==> src/rtl/fetch_exec_sequencer.sv <==
// Multi-cycle fetch/execute control unit: owns PC and IR, gates decoder clock
// enables to one pulse per instruction, and runs the data-memory handshake.
module fetch_exec_sequencer #(
  parameter int         INS_W    = 15,
  parameter int         PC_W     = 8,
  parameter logic [4:0] OP_LD_DM = 5'b11001,
  parameter logic [4:0] OP_ST_DM = 5'b11100,
  parameter logic [4:0] OP_HLT   = 5'b11111,
  parameter int         WAIT_MAX = 15
) (
  input  logic             clk,
  input  logic             rst,
  input  logic             run,
  input  logic [INS_W-1:0] ins_in,
  output logic [PC_W-1:0]  pm_addr,
  output logic [INS_W-1:0] ir,
  input  logic             dec_reg_ce,
  input  logic             dec_accu_ce,
  input  logic             dec_carry_ce,
  input  logic             dec_dm_ce,
  output logic             reg_ce,
  output logic             accu_ce,
  output logic             carry_ce,
  output logic             dm_ce,
  output logic             dm_req,
  input  logic             dm_ack,
  output logic             halted,
  output logic             fault,
  output logic [15:0]      retired,
  output logic [2:0]       state
);

  localparam int WAIT_W = (WAIT_MAX < 1) ? 1 : $clog2(WAIT_MAX + 1);

  typedef enum logic [2:0] {
    IDLE    = 3'd0,
    FETCH   = 3'd1,
    EXEC    = 3'd2,
    MEMWAIT = 3'd3,
    HALT    = 3'd4
  } state_t;

  state_t            cur, nxt;
  logic [WAIT_W-1:0] wait_cnt;
  logic [4:0]        opcode;
  logic              fire, wait_clr, wait_inc, set_fault;

  assign opcode = ir[INS_W-1 -: 5];

  always_comb begin
    nxt       = cur;
    fire      = 1'b0;
    dm_req    = 1'b0;
    wait_clr  = 1'b0;
    wait_inc  = 1'b0;
    set_fault = 1'b0;
    case (cur)
      IDLE:  if (run) nxt = FETCH;
      FETCH: nxt = EXEC;
      EXEC: begin
        if (opcode == OP_HLT) begin
          nxt = HALT;
        end else if (opcode == OP_LD_DM || opcode == OP_ST_DM) begin
          dm_req   = 1'b1;
          wait_clr = 1'b1;
          nxt      = MEMWAIT;
        end else begin
          fire = 1'b1;
          nxt  = run ? FETCH : IDLE;
        end
      end
      MEMWAIT: begin
        dm_req = 1'b1;
        if (dm_ack) begin
          fire = 1'b1;
          nxt  = run ? FETCH : IDLE;
        end else if (wait_cnt == WAIT_W'(WAIT_MAX)) begin
          set_fault = 1'b1;
          nxt       = HALT;
        end else begin
          wait_inc = 1'b1;
        end
      end
      HALT:    nxt = HALT;
      default: nxt = IDLE;
    endcase
  end

  // Enables pass through only in the single retirement cycle.
  assign reg_ce   = fire & dec_reg_ce;
  assign accu_ce  = fire & dec_accu_ce;
  assign carry_ce = fire & dec_carry_ce;
  assign dm_ce    = fire & dec_dm_ce;
  assign halted   = (cur == HALT);
  assign state    = cur;

  always_ff @(posedge clk or posedge rst) begin
    if (rst) begin
      cur      <= IDLE;
      pm_addr  <= '0;
      ir       <= '0;
      retired  <= '0;
      fault    <= 1'b0;
      wait_cnt <= '0;
    end else begin
      cur <= nxt;
      if (cur == FETCH) ir <= ins_in;
      if (fire) begin
        pm_addr <= pm_addr + 1'b1;
        if (retired != '1) retired <= retired + 1'b1;
      end
      if (wait_clr)      wait_cnt <= '0;
      else if (wait_inc) wait_cnt <= wait_cnt + 1'b1;
      if (set_fault) fault <= 1'b1;
    end
  end

endmodule

==> config.mk <==
export PLATFORM = asap7
export DESIGN_NAME = fetch_exec_sequencer
export DESIGN_NICKNAME = d
export VERILOG_FILES = /design/src/rtl/fetch_exec_sequencer.sv
export SDC_FILE = /design/constraint.sdc
export NUM_CORES = 1
export LEC_CHECK = 0
export ABC_AREA = 1
export ABC_CLOCK_PERIOD_IN_PS = 310
export BUFFER_PORTS_ARGS = -buffer_cell BUFx3_ASAP7_75t_R
export CAP_MARGIN = 20
export CORE_MARGIN = 1.2
export CORE_UTILIZATION = 25
export CORNER = BC
export CTS_CLUSTER_DIAMETER = 40
export DETAILED_ROUTE_END_ITERATION = 7
export SYNTH_ARGS = -nofsm -noshare
export SYNTH_HDL_FRONTEND = slang
export SYNTH_SLANG_ARGS = --single-unit
==> constraint.sdc <==
# times in ps, capacitances in fF
create_clock -name clk -period 310 [get_ports clk]
set_clock_uncertainty 10 [all_clocks]
set_input_delay 31 -clock clk [delete_from_list [all_inputs] [get_ports clk]]
set_output_delay 31 -clock clk [all_outputs]
set_load 1 [all_outputs]
==> asap7_excerpts/config.mk <==
# From asap7/config.mk (excerpt)
# A value set with ?= is a default, which the design's own settings replace.
export DONT_USE_CELLS          = *x1p*_ASAP7* *xp*_ASAP7*
export DONT_USE_CELLS          += SDF* ICG*
export IO_PLACER_H             ?= M4
export IO_PLACER_V             ?= M5
export MIN_ROUTING_LAYER       ?= M2
export MIN_CLK_ROUTING_LAYER   ?= M4
export MAX_ROUTING_LAYER       ?= M7
==> asap7_excerpts/tech.lef <==
# From asap7/lef/asap7_tech_1x_201209.lef (excerpt)
LAYER M1
  TYPE ROUTING ;
  DIRECTION VERTICAL ;
  PITCH 0.036 ;
  WIDTH 0.018 ;
END M1
LAYER M2
  TYPE ROUTING ;
  DIRECTION HORIZONTAL ;
  WIDTH 0.018 ;
  PITCH 0.045 0.036 ;
END M2
LAYER M3
  TYPE ROUTING ;
  DIRECTION VERTICAL ;
  PITCH 0.036 ;
  WIDTH 0.018 ;
END M3
LAYER M4
  TYPE ROUTING ;
  DIRECTION HORIZONTAL ;
  PITCH 0.048 ;
  WIDTH 0.024 ;
END M4
LAYER M5
  TYPE ROUTING ;
  DIRECTION VERTICAL ;
  PITCH 0.048 ;
  WIDTH 0.024 ;
END M5
LAYER M6
  TYPE ROUTING ;
  DIRECTION HORIZONTAL ;
  PITCH 0.064 ;
  WIDTH 0.032 ;
END M6
LAYER M7
  TYPE ROUTING ;
  DIRECTION VERTICAL ;
  PITCH 0.064 ;
  WIDTH 0.032 ;
  TYPE ROUTING ;
  DIRECTION VERTICAL ;
END M7
# From asap7/lef/asap7sc7p5t_28_R_1x_220121a.lef (excerpt)
SITE asap7sc7p5t
  CLASS CORE ;
  SIZE 0.054 BY 0.270 ;
END asap7sc7p5t
==> asap7_excerpts/setRC.tcl <==
# From asap7/setRC.tcl (excerpt)
# Resistance in kohm and capacitance in fF, per um of wire. Final timing uses extracted values instead.
set_layer_rc -layer M2 -resistance 4.62311E-02 -capacitance 1.84542E-01
set_layer_rc -layer M3 -resistance 3.63251E-02 -capacitance 1.53955E-01
set_layer_rc -layer M4 -resistance 2.03083E-02 -capacitance 1.89434E-01
set_layer_rc -layer M5 -resistance 1.93005E-02 -capacitance 1.71593E-01
set_layer_rc -layer M6 -resistance 1.18619E-02 -capacitance 1.76146E-01
set_layer_rc -layer M7 -resistance 1.25311E-02 -capacitance 1.47030E-01
set_wire_rc -signal -resistance 3.23151E-02 -capacitance 1.73323E-01
set_wire_rc -clock -resistance 5.13971E-02 -capacitance 1.44549E-01
==> asap7_excerpts/cells.lib <==
/* Parts of the Liberty data used for synthesis and timing (excerpt, values as in the source).
   Cells: for some kinds of gate, the type with the most total area after synthesis of the first
   run. It also covers part of the worst setup path after synthesis of the first run. Some of that
   path's arcs have their delay table, in full. The other tables are samples, cut to their first
   index points. All files have the units and conditions of the first. Other cells, attributes and
   tables are omitted. */
/* asap7/lib/NLDM/asap7sc7p5t_INVBUF_RVT_FF_nldm_220122.lib.gz */
library (asap7sc7p5t_INVBUF_RVT_FF_nldm_211120) {
  delay_model : table_lookup;
  capacitive_load_unit (1,ff);
  leakage_power_unit : "1pW";
  time_unit : "1ps";
  voltage_unit : "1V";
  nom_temperature : 0;
  nom_voltage : 0.77;
  operating_conditions (PVT_0P77V_0C) {
    process : 1;
    temperature : 0;
    voltage : 0.77;
  }
  lu_table_template (delay_template_7x7_x1) {
    variable_1 : input_net_transition;
    variable_2 : total_output_net_capacitance;
  }
  cell (INVx2_ASAP7_75t_R) {
    area : 0.05832;
    pin (Y) {
      direction : output;
      function : "!A";
      timing () {
        related_pin : "A";
        timing_sense : negative_unate;
        timing_type : combinational;
        cell_fall (delay_template_7x7_x1) {
          index_1 ("5, 10, 20, 40, 80, 160, 320");
          index_2 ("1.44, 2.88, 5.76, 11.52, 23.04, 46.08, 92.16");
          values ( \
            "4.47426, 6.20442, 9.5891, 16.3103, 29.6125, 56.3383, 109.688", \
            "5.5889, 7.70026, 11.1566, 17.8942, 31.1912, 57.9566, 111.218", \
            "7.02784, 9.84565, 14.151, 21.0103, 34.3626, 60.9401, 114.352", \
            "8.81972, 12.6278, 18.3764, 26.9845, 40.8532, 67.3162, 120.692", \
            "10.8972, 15.9492, 23.5895, 35.3561, 52.8341, 80.2448, 133.61", \
            "13.0908, 19.7824, 30.0078, 45.5245, 69.041, 104.484, 160.105", \
            "14.6247, 23.7224, 37.5652, 58.4144, 90.0868, 136.842, 207.862" \
          );
        }
      }
    }
    pin (A) {
      direction : input;
      capacitance : 1.32045;
      rise_capacitance : 1.31949;
      fall_capacitance : 1.32045;
    }
  }
}
/* asap7/lib/NLDM/asap7sc7p5t_OA_RVT_FF_nldm_211120.lib.gz */
library (asap7sc7p5t_OA_RVT_FF_nldm_211120) {
  power_lut_template (power_template_7x7_x1) {
    variable_1 : input_transition_time;
    variable_2 : total_output_net_capacitance;
  }
  cell (OAI21x1_ASAP7_75t_R) {
    area : 0.11664;
    leakage_power () {
      value : 91.5746;
    }
    pin (Y) {
      direction : output;
      function : "(!A1 * !A2) + (!B)";
      internal_power () {
        related_pin : "B";
        when : "(!A1 * A2)";
        rise_power (power_template_7x7_x1) {
          index_1 ("5, 10, 20");
          index_2 ("0.72, 1.44, 2.88");
          values ( \
            "0.448331, 0.457, 0.469057", \
            "0.437945, 0.443176, 0.454229", \
            "0.438069, 0.442039, 0.446175" \
          );
        }
      }
    }
    pin (A1) {
      direction : input;
      capacitance : 1.23921;
      rise_capacitance : 1.23921;
      fall_capacitance : 1.22492;
    }
    pin (A2) {
      direction : input;
      capacitance : 1.07892;
      rise_capacitance : 1.07761;
      fall_capacitance : 1.07892;
    }
    pin (B) {
      direction : input;
      capacitance : 1.37889;
      rise_capacitance : 1.37827;
      fall_capacitance : 1.37889;
    }
  }
}
/* asap7/lib/NLDM/asap7sc7p5t_SIMPLE_RVT_FF_nldm_211120.lib.gz */
library (asap7sc7p5t_SIMPLE_RVT_FF_nldm_250407) {
  lu_table_template (delay_template_7x7) {
    variable_1 : input_net_transition;
    variable_2 : total_output_net_capacitance;
  }
  cell (NAND2x1_ASAP7_75t_R) {
    area : 0.08748;
    cell_leakage_power : 73.0228;
    leakage_power () {
      value : 73.0228;
    }
    pin (Y) {
      direction : output;
      function : "(!A) + (!B)";
    }
    pin (A) {
      direction : input;
      capacitance : 1.07898;
      rise_capacitance : 1.07898;
      fall_capacitance : 1.04531;
    }
    pin (B) {
      direction : input;
      capacitance : 1.08055;
      rise_capacitance : 1.07894;
      fall_capacitance : 1.08055;
    }
  }
  cell (NAND2x2_ASAP7_75t_R) {
    area : 0.1458;
    pin (Y) {
      direction : output;
      function : "(!A) + (!B)";
      timing () {
        related_pin : "B";
        timing_sense : negative_unate;
        timing_type : combinational;
        cell_rise (delay_template_7x7) {
          index_1 ("5, 10, 20, 40, 80, 160, 320");
          index_2 ("1.44, 2.88, 5.76, 11.52, 23.04, 46.08, 92.16");
          values ( \
            "6.34255, 8.44249, 12.4331, 20.1678, 35.4578, 65.9191, 126.773", \
            "7.92297, 10.0419, 14.0515, 21.8378, 37.182, 67.673, 128.519", \
            "10.1703, 12.9648, 17.418, 25.23, 40.6147, 71.1516, 132.055", \
            "13.4707, 17.103, 22.9483, 32.1045, 47.5638, 78.1597, 139.102", \
            "18.4065, 23.1983, 30.8732, 42.9056, 61.3501, 92.3147, 153.208", \
            "26.0384, 32.2279, 42.4121, 58.3301, 82.613, 119.963, 181.664", \
            "38.362, 46.5426, 59.8287, 80.7345, 113.105, 162.384, 237.035" \
          );
        }
      }
    }
    pin (A) {
      direction : input;
      capacitance : 2.09909;
      rise_capacitance : 2.09909;
      fall_capacitance : 2.03619;
    }
    pin (B) {
      direction : input;
      capacitance : 2.22176;
      rise_capacitance : 2.21795;
      fall_capacitance : 2.22176;
    }
  }
  cell (NOR2x2_ASAP7_75t_R) {
    area : 0.1458;
    pin (Y) {
      direction : output;
      function : "(!A * !B)";
      timing () {
        related_pin : "B";
        timing_sense : negative_unate;
        timing_type : combinational;
        cell_fall (delay_template_7x7) {
          index_1 ("5, 10, 20, 40, 80, 160, 320");
          index_2 ("1.44, 2.88, 5.76, 11.52, 23.04, 46.08, 92.16");
          values ( \
            "5.86813, 7.70801, 11.1926, 17.9782, 31.4243, 58.2218, 111.784", \
            "7.20706, 9.18673, 12.7118, 19.545, 33.0224, 59.8424, 113.377", \
            "8.93499, 11.553, 15.7468, 22.679, 36.2024, 63.0602, 116.682", \
            "11.2469, 14.6501, 20.1329, 28.7236, 42.6161, 69.531, 123.135", \
            "14.3224, 18.793, 26.023, 37.358, 54.6758, 82.4575, 136.105", \
            "18.4472, 24.3319, 33.7411, 48.7668, 71.5415, 106.529, 162.142", \
            "23.7494, 31.6237, 44.0818, 63.6772, 93.9787, 140.067, 210.148" \
          );
        }
      }
    }
    pin (A) {
      direction : input;
      capacitance : 2.10831;
      rise_capacitance : 2.03878;
      fall_capacitance : 2.10831;
    }
    pin (B) {
      direction : input;
      capacitance : 2.22658;
      rise_capacitance : 2.22658;
      fall_capacitance : 2.22236;
    }
  }
  cell (XOR2x2_ASAP7_75t_R) {
    area : 0.16038;
    cell_leakage_power : 157.72;
    leakage_power () {
      value : 157.72;
    }
    pin (Y) {
      direction : output;
      function : "(A * !B) + (!A * B)";
    }
    pin (A) {
      direction : input;
      capacitance : 0.995826;
      rise_capacitance : 0.918719;
      fall_capacitance : 0.995826;
    }
    pin (B) {
      direction : input;
      capacitance : 1.08174;
      rise_capacitance : 1.08174;
      fall_capacitance : 1.0752;
    }
  }
}
/* asap7/lib/NLDM/asap7sc7p5t_SEQ_RVT_FF_nldm_220123.lib */
library (asap7sc7p5t_SEQ_RVT_FF_nldm_220123) {
  power_lut_template (passive_power_template_7x1) {
    variable_1 : input_transition_time;
  }
  cell (DFFASRHQNx1_ASAP7_75t_R) {
    area : 0.37908;
    leakage_power () {
      value : 190.671;
    }
    pin (QN) {
      direction : output;
      function : "IQN";
    }
    pin (CLK) {
      direction : input;
      capacitance : 0.503152;
      rise_capacitance : 0.503152;
      fall_capacitance : 0.502958;
      internal_power () {
        when : "(!D * !RESETN * !SETN * !QN)";
        rise_power (passive_power_template_7x1) {
          index_1 ("5, 10");
          values ( \
            "0.3345, 0.32966" \
          );
        }
      }
    }
    pin (D) {
      direction : input;
      capacitance : 0.623429;
      rise_capacitance : 0.623429;
      fall_capacitance : 0.620511;
    }
    pin (RESETN) {
      direction : input;
      capacitance : 0.802909;
      rise_capacitance : 0.802909;
      fall_capacitance : 0.800303;
    }
    pin (SETN) {
      direction : input;
      capacitance : 1.16446;
      rise_capacitance : 1.16211;
      fall_capacitance : 1.16446;
    }
    ff (IQN,IQNN) {
      clear : "!SETN";
      clocked_on : "CLK";
      next_state : "!D";
      preset : "!RESETN";
    }
  }
}
* Word level (Yosys, flattened, before mapping)
Cells that the tools add are included.
** Operators by class
- Shift-type cells :: 0
- Multipliers :: 0
- $lt $le $gt $ge :: 0
- Muxes and demuxes :: 23
- Equality and inequality tests :: 11
- Add/subtract/negate cells :: 3
- Divide/modulo/power cells :: 0
- Bitwise logic cells :: 4
- Reductions and logical operators :: 5
** Operators with widths (count)
- 16-bit by 1-bit adder with 16-bit output (second input constant) :: 1
- 16-bit inequality test (second input constant) :: 1
- 5-bit == test (second input constant) :: 3
- 3-bit case mux with 5 select lines :: 1
- 1-bit 2-to-1 mux :: 13
- 3-bit 2-to-1 mux :: 4
- 8-bit by 1-bit adder with 8-bit output (second input constant) :: 1
- 4-bit 2-to-1 mux :: 2
- 3-bit by 2-bit == test with 1-bit output (second input constant) :: 2
- 4-bit by 1-bit adder with 4-bit output (second input constant) :: 1
- 1-bit AND :: 4
- 4-bit == test (second input constant) :: 1
- 1-bit case mux with 2 select lines :: 2
- 2-bit AND reduction :: 2
- 3-bit by 1-bit == test with 1-bit output (second input constant) :: 1
- 3-bit == test (second input constant) :: 1
- 3-bit logical NOT :: 1
- 3-bit inequality test (second input constant) :: 1
- 2-bit 2-to-1 mux :: 1
- 2-bit inequality test (second input constant) :: 1
- 2-bit nonzero test :: 1
- 1-bit logical OR :: 1
** Word-level totals
- Memories :: 0
- Register bits after elaboration :: 47
- Bits in writable memories :: 0
- Bits of input ports :: 23
- Latch bits :: 0
- Word-level logic and storage cells :: 52
- Output and inout bits :: 49
- ROM bits :: 0

* Depth between registers and ports, before layout
Gate-level depths: netlist of the first run.
- Depth in word-level cells :: 6
- Gate-level depth with buffers :: 9
- Depth with buffers taken out :: 8

* Least setup slack after synthesis of the first run
Ideal clock, no wire load.
- Kind :: flip-flop to output port
- From :: register cur[2] (netlist: state[2])
- To :: output accu_ce
- Arrival time :: 162.6 ps
- Required time :: 269.0 ps
- Path buffers :: 1
- Stages on the path, launching flop included :: 9
- Slack :: 106.4 ps
- Cell sequence :: DFFASRHQNx1 > INVx4 > NOR2x2 > NAND2x2 > AOI21x1 > AOI21x1 > INVx2 > BUFx6f > AND2x2
** On the way
- Longest elaborated chain between the ends :: 3
- Elaborated cells on any way between the ends :: 4
- Those cells by class :: 2 x eq/ne; 1 x mux; 1 x bitwise
** Ends and longest elaborated chain
- start: declaration :: line 43 : state_t cur, nxt;
- start signal: assignment :: line 106 : cur <= nxt;
- 3-bit by 2-bit == test with 1-bit output :: line 57 : case (cur)
- 1-bit case mux with 2 select lines (*) :: line 57
- 1-bit AND (*) :: line 91 : assign accu_ce = fire & dec_accu_ce;
- end: declaration :: line 22 : output logic accu_ce,
Every way passes the cells marked *; elsewhere a longest branch is shown, timed or not.

* Worst setup path after layout of the first run
Same ends and word-level chain as after synthesis.

* The excerpt's cells in the synthesized netlist of the first run
** Instances and area
- DFFASRHQNx1 :: count 47, total area 17.817 um^2
- OAI21x1 :: count 30, total area 3.499 um^2
- XOR2x2 :: count 17, total area 2.726 um^2
- NAND2x1 :: count 30, total area 2.624 um^2
- NOR2x2 :: count 6, total area 0.875 um^2
- NAND2x2 :: count 2, total area 0.292 um^2
- INVx2 :: count 4, total area 0.233 um^2
- other types (22) :: count 143, total area 12.437 um^2
- total :: count 279, total area 40.503 um^2

* Worst setup path after synthesis of the first run, arc by arc
Ideal clock, no wire load.
** Start of the path
- Kind :: flip-flop to output port
- Clock arrival at the launching flip-flop :: 0.0 ps
** Arcs
- DFFASRHQNx1 :: pins CLK to QN, edge in and out rise to fall, input slew 0.0 ps, fanout 2, load 3.22 fF, cell delay 46.4 ps, output arrival 46.4 ps
- INVx4 :: pins A to Y, edge in and out fall to rise, input slew 28.5 ps, fanout 4, load 4.48 fF, cell delay 11.4 ps, output arrival 57.8 ps
- NOR2x2 :: pins B to Y, edge in and out rise to fall, input slew 13.7 ps, fanout 4, load 4.16 fF, cell delay 11.8 ps, output arrival 69.5 ps
- NAND2x2 :: pins B to Y, edge in and out fall to rise, input slew 20.3 ps, fanout 3, load 2.90 fF, cell delay 13.1 ps, output arrival 82.6 ps
- AOI21x1 :: pins B to Y, edge in and out rise to fall, input slew 21.0 ps, fanout 2, load 2.17 fF, cell delay 12.2 ps, output arrival 94.8 ps
- AOI21x1 :: pins A2 to Y, edge in and out fall to rise, input slew 18.8 ps, fanout 3, load 4.69 fF, cell delay 21.1 ps, output arrival 115.9 ps
- INVx2 :: pins A to Y, edge in and out rise to fall, input slew 33.1 ps, fanout 3, load 3.49 fF, cell delay 12.8 ps, output arrival 128.7 ps
- BUFx6f :: pins A to Y, edge in and out fall to fall, input slew 15.8 ps, fanout 10, load 8.30 fF, cell delay 18.0 ps, output arrival 146.6 ps
- AND2x2 :: pins A to Y, edge in and out fall to fall, input slew 10.6 ps, fanout 1, load 1.00 fF, cell delay 16.0 ps, output arrival 162.6 ps
** End of the path
- Arrival time :: 162.6 ps
- Required time :: 269.0 ps
- Slack :: 106.4 ps

==> flow_summary_export.csv, run 1 <==
group,metric,value,unit
status,status,"complete, no violations",
route,drt_wl_total,831,um
timing,setup_ws,47.4,ps
logic_synthesis,synth_top_area_cell,"DFFASRHQNx1",
place,dpl_cell_area,50.6,um^2
route,wl_m3,393,um
timing,rsz0062_at_grt,"no",
die,num_io_pins,72,
route,antenna_left,0,
pwr,ir_drop,4340,uV
worst_setup_path,rrSetupSlack,78,ps
flow_run,drv_cap,0,
clocking,cts.sinks,47,
hold_path,min-delay-start,"ins_in[9]",
worst_setup_path,start_kind,"register",
finish,fill_cells,724,
logic_synthesis,syn_inst,279,
place,pre_cts_slack,82.2,ps
route,via_per_inst,5.35,
route,vias,2757,
timing,report.final.slew_viol_count,0,
die,initial_core_util,25.8,%
timing,fin_setup_tns,0,ps
worst_setup_path,r2r-start,"retired[0]$_DFFE_PP0P_",
route,first_pass_iters,3,
worst_setup_path,critPathBufInv,3,
hold_path,holdPathStages,3,
timing,min_period_over_period,84.7,%
timing,worstMarginPinSlew,109,ps
worst_setup_path,cp_common_cell,"AOI21x1",
worst_setup_path,cp_slowest_cell,"DFFASRHQNx1",
logic_synthesis,yosysSeqAreaShare,44.0,%
hold_path,min_path_type,"input pin to register",
clocking,clock_path_buffers,2,
timing,max_slew_margin,65.8,%
timing,finalSetupViolCount,0,
worst_setup_path,slowest_delay,53,ps
finish,layout.nets,447,
place,dpl.hpwl,648,um
grt,overflow,0,
logic_synthesis,synthesis.area,40.5,um^2
route,wire_per_inst,1.61,um
timing,finalHoldViolCount,0,
clocking,cts_resized,0,
finish,drive_above_1_share,40.4,%
finish,n_antenna_cell,0,
worst_setup_path,required,269,ps
worst_setup_path,path_cells,"INVx4 -> NOR2x2 -> NAND2x2 -> AOI21x1 -> AOI21x1 -> INVx2 -> AND2x2 -> BUFx3",
clocking,cts_made_buffers,5,
die,dieArea,229,um^2
die,die_x,15.1,um
pwr,p_leak,28.2,nW
grt,grt_pass1_vias,2731,
grt,track_usage,4.62,%
hold_path,whs_endpoint,"ir[9]$_DFFE_PP0P_",
clocking,insertion_delay,43,ps
timing,fin_crit,263,ps
timing,hold_slack,2.46,ps
worst_setup_path,critPathTopFamily,"flip-flops",
worst_setup_path,crit_type,"register to output port",
logic_synthesis,yosys_warnings,1,
grt,grt_pass1_wl,1360,um
clocking,clk_pin_slew,20,ps
route,drt_iter0_drc,57,
logic_synthesis,syn_avg_cell_area,0.145,um^2
route,dr_wl_m4,88,um
grt,grt_max_degree,48,
die,std_cell_rows,46,
clocking,cts_tree,"done",
worst_setup_path,worstSetupEndpointType,"output port",
logic_synthesis,synth_area_leaders,"DFFASRHQNx1, OAI21x1, XOR2x2, NAND2x1, INVx1",
worst_setup_path,r2r.worst_path.cells,8,
route,remaining_drc_errors,0,
finish,design_area,53.1,um^2
timing,fmax,3810,MHz
die,core_area,157,um^2
place,portBuffers,71,
die,die_y,15.1,um
worst_setup_path,crit_fanout,12,
clocking,htreeDepth,2,
route,wl_m2,330,um
logic_synthesis,synth_cell_types,29,
route,top_layer,"M5",
finish,syn_to_final_growth,31.0,%
logic_synthesis,ys_ff_latch,47,
place,place_congestion,0.518,
worst_setup_path,crit_arrival,222,ps
clocking,root_buffer,"BUFx4",
pwr,power_per_cell_area,22300,mW/mm^2
worst_setup_path,reg2reg_to,"retired[9]$_DFFE_PP0P_",
logic_synthesis,synth_top_area_share,44.0,%
-- cells in the mapped netlist --
cell type,instances
AND2x2,10
XNOR2x2,1
AOI21x1,4
BUFx12f,2
OAI21x1,30
INVx2,4
NAND2x1,30
NOR2x2,6
XOR2x2,17
TIEHIx1,1
BUFx4f,1
NAND2x2,2
XOR2x1,1
DFFASRHQNx1,47
AOI22x1,2
OR3x1,1
AND3x1,11
AO21x1,7
BUFx2,3
OR2x2,1
NAND3x1,4
INVx3,1
NAND3x2,2
INVx4,2
OA21x2,19
NOR3x1,3
BUFx6f,2
INVx1,47
NOR2x1,18
-- state kept, by name, indices dropped and copies added (netlist names) --
signal and count:
fault 1, ir 15, pm_addr 8, retired 16, state 3, wait_cnt 4
-- cell type report --
type | count | area (um^2) | area share, %
inverters | 54 | 2.54 | 4.78
tie cells | 47 | 2.06 | 3.87
repair buffers | 100 | 8.43 | 15.9
flip-flops and latches | 47 | 17.8 | 33.6
well taps | 92 | 2.68 | 5.06
multi-input cells | 169 | 19.0 | 35.7
clock buffers | 6 | 0.583 | 1.10
-- per-stage QoR --
stage               util, %  instances  total power (W)
global placement       32.2        483          0.00107
global route           33.8        515          0.00124
detailed placement     32.2        483          0.00108
finish                 33.8        515          0.00118
CTS                    33.3        505          0.00119
floorplan                 -        325         0.000939
-- worst min-delay path, cell delays in order --
cell and delay, ps:
BUFx2 11, BUFx3 11, OA21x2 15
-- cell usage in the layout, fill, tap and decap left out, types with 10 or more instances in the layout --
master,instances
AND2x2,10
DFFASRHQNx1,47
OA21x2,19
AND3x1,11
NOR2x1,18
BUFx2,27
XOR2x2,17
OAI21x1,30
INVx1,47
NAND2x1,30
BUFx3,73
TIEHIx1,47
-- cell families after synthesis --
kind of cell | Yosys count | synth area share, %
other | 1 | 0.108
and+or+nand+nor | 88 | 22.4
xor gates and xnor gates | 19 | 7.56
buffers and inverters | 62 | 9.11
AOI/OAI and AO/OA | 62 | 16.8
DFF | 47 | 44.0
-- what timing repair did --
action | 4_1_cts | 5_1_grt
setup endpoints to repair | 0 | 0
endpoints found under the hold margin | 16 | 10
setup buffers | 0 | 0
hold buffers | 16 | 10
-- how the worst max path moves through the flow --
stage,depth (start not counted),startpoint,to,slack (ps)
2_1_floorplan,8,state[2]$_DFFE_PP0P_,accu_ce,106
3_3_place_gp,8,state[2]$_DFFE_PP0P_,retired[0]$_DFFE_PP0P_,85
3_5_place_dp,8,state[2]$_DFFE_PP0P_,retired[0]$_DFFE_PP0P_,82
4_1_cts,8,state[2]$_DFFE_PP0P_,accu_ce,46
5_1_grt,8,state[2]$_DFFE_PP0P_,accu_ce,37
6_report,8,state[2]$_DFFE_PP0P_,accu_ce,47
-- power by group --
| group | switching, W | leakage, nW | internal [W] |
|---|---|---|---|
| combinational | 0.000322 | 22.4 | 0.000333 |
| clock | 0.0000690 | 0.424 | 0.0000432 |
| sequential | 0.0000904 | 5.37 | 0.000325 |
-- routing by layer --
| layer | up-vias | global-route usage [%] |
|---|---|---|
| M1 | 1095 | - |
| M2 | 1519 | 9.87 |
| M3 | 114 | 8.99 |
| M4 | 29 | 2.64 |
| M5 | 0 | 1.08 |
| M6 | 0 | 0 |
| M7 | - | 0 |
Power figures use the tool's default switching activity.
==> run 2: changes to the inputs <==
--- a/config.mk
+++ b/config.mk
@@ -5,8 +5,8 @@
 export SDC_FILE = /design/constraint.sdc
 export NUM_CORES = 1
 export LEC_CHECK = 0
-export ABC_AREA = 1
-export ABC_CLOCK_PERIOD_IN_PS = 310
+export ABC_AREA = 0
+export ABC_CLOCK_PERIOD_IN_PS = 240
 export BUFFER_PORTS_ARGS = -buffer_cell BUFx3_ASAP7_75t_R
 export CAP_MARGIN = 20
 export CORE_MARGIN = 1.2
==> constraint.sdc (replaced) <==
# times in ps, capacitances in fF
create_clock -name clk -period 240 [get_ports clk]
set_clock_uncertainty 10 [all_clocks]
set_input_delay 24 -clock clk [delete_from_list [all_inputs] [get_ports clk]]
set_output_delay 24 -clock clk [all_outputs]
set_load 1 [all_outputs]
==> run 2 against run 1 <==
- utilization is 1.9 points higher
- worst hold slack better by 0.21 ps
- synthesized area is 13% lower
- worst setup slack worse by 39 ps
- power is 49% higher
- register-to-register slack worse by 68 ps
- sequential share of layout area is 2.8 points higher
- critical endpoint is now dm_ce
- largest cell class is now flip-flops and latches
- largest power group unchanged
==> flow_summary_export.csv, run 2 <==
group,metric,value,unit
place,place_congestion,0.531,
pwr,p_switching,0.000617,W
worst_setup_path,worstSetupEndpointType,"output port",
worst_setup_path,critPathTopFamily,"flip-flops",
grt,grt_pass1_wl,1170,um
clocking,clock_path_buffers,2,
logic_synthesis,synthArstFlopShare,100,%
logic_synthesis,synth_cell_types,31,
worst_setup_path,crit_fanout,5,
place,place_inst,448,
clocking,cts_tree,"done",
logic_synthesis,ys_ff_latch,47,
worst_setup_path,reg2reg_to,"retired[1]$_DFFE_PP0P_",
clocking,htreeDepth,2,
status,status,"complete, no violations",
finish,fin_cells,477,
timing,fmax,4310,MHz
worst_setup_path,required,206,ps
route,remaining_drc_errors,0,
hold_path,min_path_type,"input pin to register",
route,wire_per_inst,1.47,um
die,initial_core_util,25.8,%
clocking,cts.sinks,47,
place,dpl.hpwl,548,um
timing,rsz0062_at_grt,"yes",
route,antenna_left,0,
route,first_pass_iters,4,
place,pre_cts_slack,12.7,ps
clocking,root_buffer,"BUFx4",
grt,grt_max_degree,48,
route,vias,2624,
clocking,insertion_delay,44,ps
hold_path,min-delay-start,"dm_ack",
clocking,clk_pin_slew,20,ps
timing,min_period_over_period,96.6,%
timing,worstMarginPinSlew,121,ps
hold_path,whs_endpoint,"wait_cnt[3]$_DFFE_PP0P_",
route,drt_wl_total,701,um
flow_run,drv_cap,0,
worst_setup_path,critPathBufInv,2,
finish,layout_commonest_cell,"BUFx3",
logic_synthesis,syn_avg_cell_area,0.147,um^2
logic_synthesis,yosysMostFrequentCell,"INVx1",
timing,finalHoldViolCount,0,
worst_setup_path,slowest_delay,47,ps
die,dieArea,204,um^2
worst_setup_path,r2r.worst_path.cells,5,
pwr,p_sw_share,35.1,%
logic_synthesis,yosys_warnings,1,
worst_setup_path,cp_slowest_cell,"DFFASRHQNx1",
timing,report.final.slew_viol_count,0,
timing,setup_ws,8.17,ps
die,std_cell_rows,43,
route,wl_m3,321,um
grt,grt_pass1_vias,2485,
worst_setup_path,path_cells,"XNOR2x2 -> NOR3x1 -> OA33x2 -> BUFx6f -> NOR2x1 -> BUFx3",
finish,layout.nets,413,
finish,mostFrequentLayoutCells,"BUFx3, INVx1, DFFASRHQNx1, TIEHIx1, BUFx2",
route,dr_wl_m4,67,um
pwr,ir_drop,5600,uV
logic_synthesis,synth_ff_type,"DFFASRHQNx1",
logic_synthesis,yosys-top-cells-count,"INVx1, DFFASRHQNx1, OR2x2, OA21x2, OR3x1",
die,die_x,14.3,um
finish,largest_reg_flops,16,
place,portBuffers,71,
worst_setup_path,crit_type,"register to output port",
timing,fin_crit,232,ps
timing,max_slew_margin,62.3,%
pwr,clkPwrFrac,9.9,%
worst_setup_path,start_kind,"register",
die,core_area,137,um^2
die,die_y,14.3,um
pwr,p_comb_share,55.8,%
grt,track_usage,4.33,%
route,via_per_inst,5.50,
logic_synthesis,synth_top_area_cell,"DFFASRHQNx1",
timing,hold_slack,2.67,ps
finish,drive_above_1_share,45.3,%
logic_synthesis,synth_area_leaders,"DFFASRHQNx1, INVx1, XNOR2x1, OR2x2, OA21x2",
grt,overflow,0,
finish,largest-register,"retired",
die,num_io_pins,72,
hold_path,holdPathStages,4,
logic_synthesis,yosysSeqAreaShare,50.4,%
worst_setup_path,r2r-start,"retired[3]$_DFFE_PP0P_",
pwr,p_seq_share,34.3,%
finish,syn_to_final_growth,38.6,%
pwr,internal-power,0.00114,W
route,drt_iter0_drc,16,
logic_synthesis,synthesis.area,35.4,um^2
clocking,cts_made_buffers,5,
pwr,p_leak,27.2,nW
logic_synthesis,syn_inst,241,
pwr,power_per_cell_area,35800,mW/mm^2
logic_synthesis,synth_top_area_share,50.4,%
worst_setup_path,crit_arrival,198,ps
route,wl_m2,274,um
finish,n_antenna_cell,0,
timing,finalSetupViolCount,0,
finish,top_regs,"retired (16), ir (15), pm_addr (8)",
worst_setup_path,rrSetupSlack,10,ps
-- run 2: cell types whose count changed after synthesis, moves of 6 or more --
cell / delta
AND3x1: -8
NAND2x1: -26
NOR2x1: -11
NOR2x2: -6
OAI21x1: -24
OR2x2: +18
OR3x1: +15
OR4x1: +12
XNOR2x1: +10
XNOR2x2: +9
XOR2x2: -16
-- run 2: final cells by class --
cell class              count  area, um^2
multi-input cells         132        14.5
fillers                   701        88.3
flip-flops and latches     47        17.8
clock buffers               7       0.758
well taps                  86        2.51
inverters                  54        2.43
clock inverters             1       0.102
tie cells                  47        2.06
repair buffers            103        8.85
-- run 2: tightest hold or removal path: cells and delay by family --
kind	cells	cell delay, ps
buf+inv	2	23
simple gates	1	15
compound gates	1	7
-- run 2: timing repair --
item                       CTS  global route
hold endpoints to repair    18             1
hold buffers                18             1
pin swaps                    1             2
setup endpoints to repair    4             4
setup buffers                2             0
gates cloned                 0             0
gates resized for setup      2             2
-- run 2: logic make-up (layout without fill, tap and decap cells) --
| group | Yosys count | in the layout | share of synthesized area (%) |
|---|---|---|---|
| buf+inv | 61 | 165 | 9.02 |
| flops | 47 | 47 | 50.4 |
| xor+xnor | 21 | 21 | 9.93 |
| compound gates | 34 | 34 | 10.2 |
| simple gates | 77 | 77 | 20.4 |
| other cells | 1 | 47 | 0.124 |
-- run 2: worst max-delay path by stage --
stage,slack (ps),start,to,cells after the start
final,8,ir[12]$_DFFE_PP0P_,dm_ce,6
after global placement,15,retired[3]$_DFFE_PP0P_,retired[1]$_DFFE_PP0P_,5
after CTS,2,ir[10]$_DFFE_PP0P_,dm_ce,6
after detailed placement,13,retired[3]$_DFFE_PP0P_,retired[1]$_DFFE_PP0P_,5
after global routing,-3,ir[10]$_DFFE_PP0P_,reg_ce,6
after floorplan,14,retired[0]$_DFFE_PP0P_,retired[1]$_DFFE_PP0P_,5
-- run 2: power groups by stage --
stage	clock network [W]	registers [W]	logic, W
detailed placement	0	0.000612	0.000963
global route	0.000189	0.000612	0.00104
finish	0.000174	0.000602	0.000981
CTS	0.000181	0.000603	0.000988
global placement	0	0.000610	0.000959
floorplan	0	0.000607	0.000674
-- run 2: metrics by stage --
step	utilization, %	total power [W]	instance area [um^2]	TNS [ps]
floorplan	-	0.00128	37.4	0
global placement	33.8	0.00157	46.4	0
detailed placement	33.8	0.00158	46.4	0
CTS	35.6	0.00177	48.9	0
global route	35.7	0.00184	49.0	-8.18
finish	35.7	0.00176	49.0	0
-- run 2: per-layer routing --
layer	GRT usage (%)	share of wire (%)	vias up
M7	0	0	-
M3	7.96	46	144
M6	0	0	0
M5	1.59	5.3	0
M4	2.13	9.6	45
M1	-	-	998
M2	9.63	39	1437
==> run 3: changes to the inputs <==
--- a/config.mk
+++ b/config.mk
@@ -10,10 +10,11 @@
 export BUFFER_PORTS_ARGS = -buffer_cell BUFx3_ASAP7_75t_R
 export CAP_MARGIN = 20
 export CORE_MARGIN = 1.2
-export CORE_UTILIZATION = 25
+export CORE_UTILIZATION = 40
 export CORNER = BC
 export CTS_CLUSTER_DIAMETER = 40
 export DETAILED_ROUTE_END_ITERATION = 7
+export PLACE_DENSITY = 0.67
 export SYNTH_ARGS = -nofsm -noshare
 export SYNTH_HDL_FRONTEND = slang
 export SYNTH_SLANG_ARGS = --single-unit
==> run 3 against run 2 <==
- first-iteration DRC count rose to 3.9 times the previous value
- utilization up 21 points
- combinational power about the same
- die area down 32%
- the flow now finishes with violations (negative hold slack)
- largest cell class unchanged
- register-to-register slack worse by 2 ps
==> flow_summary_export.csv, run 3 (same netlist as run 2, synthesis figures left out) <==
group,metric,value,unit
finish,drive_above_1_share,46.3,%
worst_setup_path,crit_arrival,251,ps
finish,layout.nets,415,
place,place_congestion,0.539,
worst_setup_path,reg2reg_to,"retired[1]$_DFFE_PP0P_",
route,drt_iter0_drc,63,
grt,grt_pass1_vias,2542,
timing,min_period_over_period,96.8,%
status,status,"finished, violations left",
finish,largest_reg_flops,16,
die,die_y,11.8,um
pwr,power_per_cell_area,36100,mW/mm^2
timing,max_slew_margin,66.8,%
place,dpl_cell_area,45.6,um^2
flow_run,drv_cap,0,
clocking,clk_pin_slew,30,ps
worst_setup_path,worstSetupEndpointType,"register",
finish,design_area,48.6,um^2
clocking,root_buffer,"BUFx2",
worst_setup_path,required,258,ps
pwr,p_leak,27.1,nW
finish,top_regs,"retired (16), ir (15), pm_addr (8)",
timing,finalSetupViolCount,0,
place,dpl.hpwl,511,um
hold_path,min_path_type,"input pin to asynchronous set/reset pin",
route,dr_wl_m4,84,um
finish,fill_cells,472,
worst_setup_path,setup.worst_path.end,"retired[1]$_DFFE_PP0P_",
worst_setup_path,crit_type,"register to register",
route,antenna_left,0,
route,remaining_drc_errors,0,
pwr,p_comb_share,56.0,%
route,wl_m3,332,um
die,dieArea,139,um^2
clocking,clock_path_buffers,2,
clocking,insertion_delay,41,ps
timing,rsz0062_at_grt,"no",
worst_setup_path,rrSetupSlack,8,ps
clocking,htreeDepth,2,
grt,grt_max_degree,48,
die,num_io_pins,72,
die,core_area,85.8,um^2
clocking,cts.sinks,47,
finish,seq_area,17.8,um^2
grt,overflow,0,
pwr,internal-power,0.00113,W
finish,layout_commonest_cell,"BUFx3",
finish,mostFrequentLayoutCells,"BUFx3, INVx1, DFFASRHQNx1, TIEHIx1, BUFx2",
finish,n_antenna_cell,0,
finish,largest-register,"retired",
route,vias,2582,
pwr,p_seq_share,34.6,%
clocking,cts_tree,"done",
pwr,p_switching,0.000619,W
timing,finalHoldViolCount,4,
route,wire_per_inst,1.50,um
grt,track_usage,6.34,%
worst_setup_path,r2r-start,"ir[10]$_DFFE_PP0P_",
grt,grt_pass1_wl,1150,um
timing,fin_crit,232,ps
clocking,cts_made_buffers,5,
route,drt_wl_total,693,um
timing,worstMarginPinSlew,106,ps
timing,hold_slack,-0.617,ps
pwr,clkPwrFrac,9.3,%
timing,fin_setup_tns,0,ps
die,std_cell_rows,34,
timing,fmax,4300,MHz
finish,multi_input_area,14.5,um^2
place,portBuffers,71,
worst_setup_path,r2r.worst_path.cells,6,
pwr,ir_drop,6830,uV
worst_setup_path,crit_fanout,16,
timing,report.final.slew_viol_count,0,
die,initial_core_util,41.3,%
route,first_pass_iters,3,
worst_setup_path,start_kind,"register",
pwr,p_sw_share,35.3,%
status,violations,"negative hold slack",
route,wl_m2,250,um
worst_setup_path,startpoint,"ir[10]$_DFFE_PP0P_",
die,die_x,11.8,um
finish,syn_to_final_growth,37.2,%
route,via_per_inst,5.60,
## run 3: cell types whose count changed in the layout (fill, tap and decap cells not counted), moves of 2 or more
cell	delta
BUFx2	+5
BUFx3	+3
BUFx4	-5
BUFx6f	-2
INVx1	-3
INVx2	+3
## run 3: critical path, stage by stage, from the launching register on
cell         delay [ps]
DFFASRHQNx1          51
XNOR2x2              26
NOR3x1               12
OA33x2               40
BUFx4f               26
OR3x1                27
XNOR2x2              22
## run 3: worst min-delay path by stage
stage | slack, ps | to | depth (start not counted) | from
finish | -0.6 | ir[10]$_DFFE_PP0P_ | 3 | rst
global route | 0.4 | ir[14]$_DFFE_PP0P_ | 3 | rst
CTS | 0.1 | state[2]$_DFFE_PP0P_ | 3 | run
detailed placement | 29 | state[0]$_DFFE_PP0P_ | 2 | run
global placement | 29 | state[0]$_DFFE_PP0P_ | 2 | run
floorplan | 17 | state[0]$_DFFE_PP0P_ | 1 | run
## run 3: timing repair
item	CTS	global route
gates resized for setup	0	6
setup buffers	2	5
hold buffers	18	1
setup endpoints to repair	4	4
pin swaps	1	5
endpoints found under the hold margin	18	1
## run 3: per-layer routing
metal / global-route usage (%) / vias to the layer above / share of wire (%)
M6: 0 / 0 / 0
M7: 0 / - / 0
M1: - / 1008 / -
M3: 12.2 / 154 / 48
M4: 3.65 / 31 / 12
M5: 1.85 / 0 / 3.6
M2: 13.6 / 1389 / 36
## run 3: layout make-up
type	count	share of cell area, %
sequential	47	36.7
multi-input combinational	132	29.9
timing repair buffer	105	18.4
inverter	54	5.10
tie	47	4.23
tap	68	4.08
clock buffer	8	1.62
## run 3: power groups by stage
stage          Sequential (W)  Combinational (W)  Clock, W
5_1_grt              0.000616            0.00103  0.000175
6_report             0.000607           0.000983  0.000164
3_5_place_dp         0.000614           0.000945         0
2_1_floorplan        0.000607           0.000674         0
3_3_place_gp         0.000612           0.000940         0
4_1_cts              0.000604           0.000960  0.000167
## run 3: through the flow
step | setup slack (ps) | hold slack, ps | power (W) | util (%) | std cells
2_1_floorplan | 14.5 | 16.9 | 0.00128 | - | 287
3_3_place_gp | 16.2 | 28.9 | 0.00155 | 53.2 | 428
3_5_place_dp | 13.1 | 29.1 | 0.00156 | 53.2 | 428
4_1_cts | 5.48 | 0.143 | 0.00173 | 55.7 | 455
5_1_grt | 0.191 | 0.418 | 0.00182 | 56.6 | 461
6_report | 7.68 | -0.617 | 0.00175 | 56.6 | 461
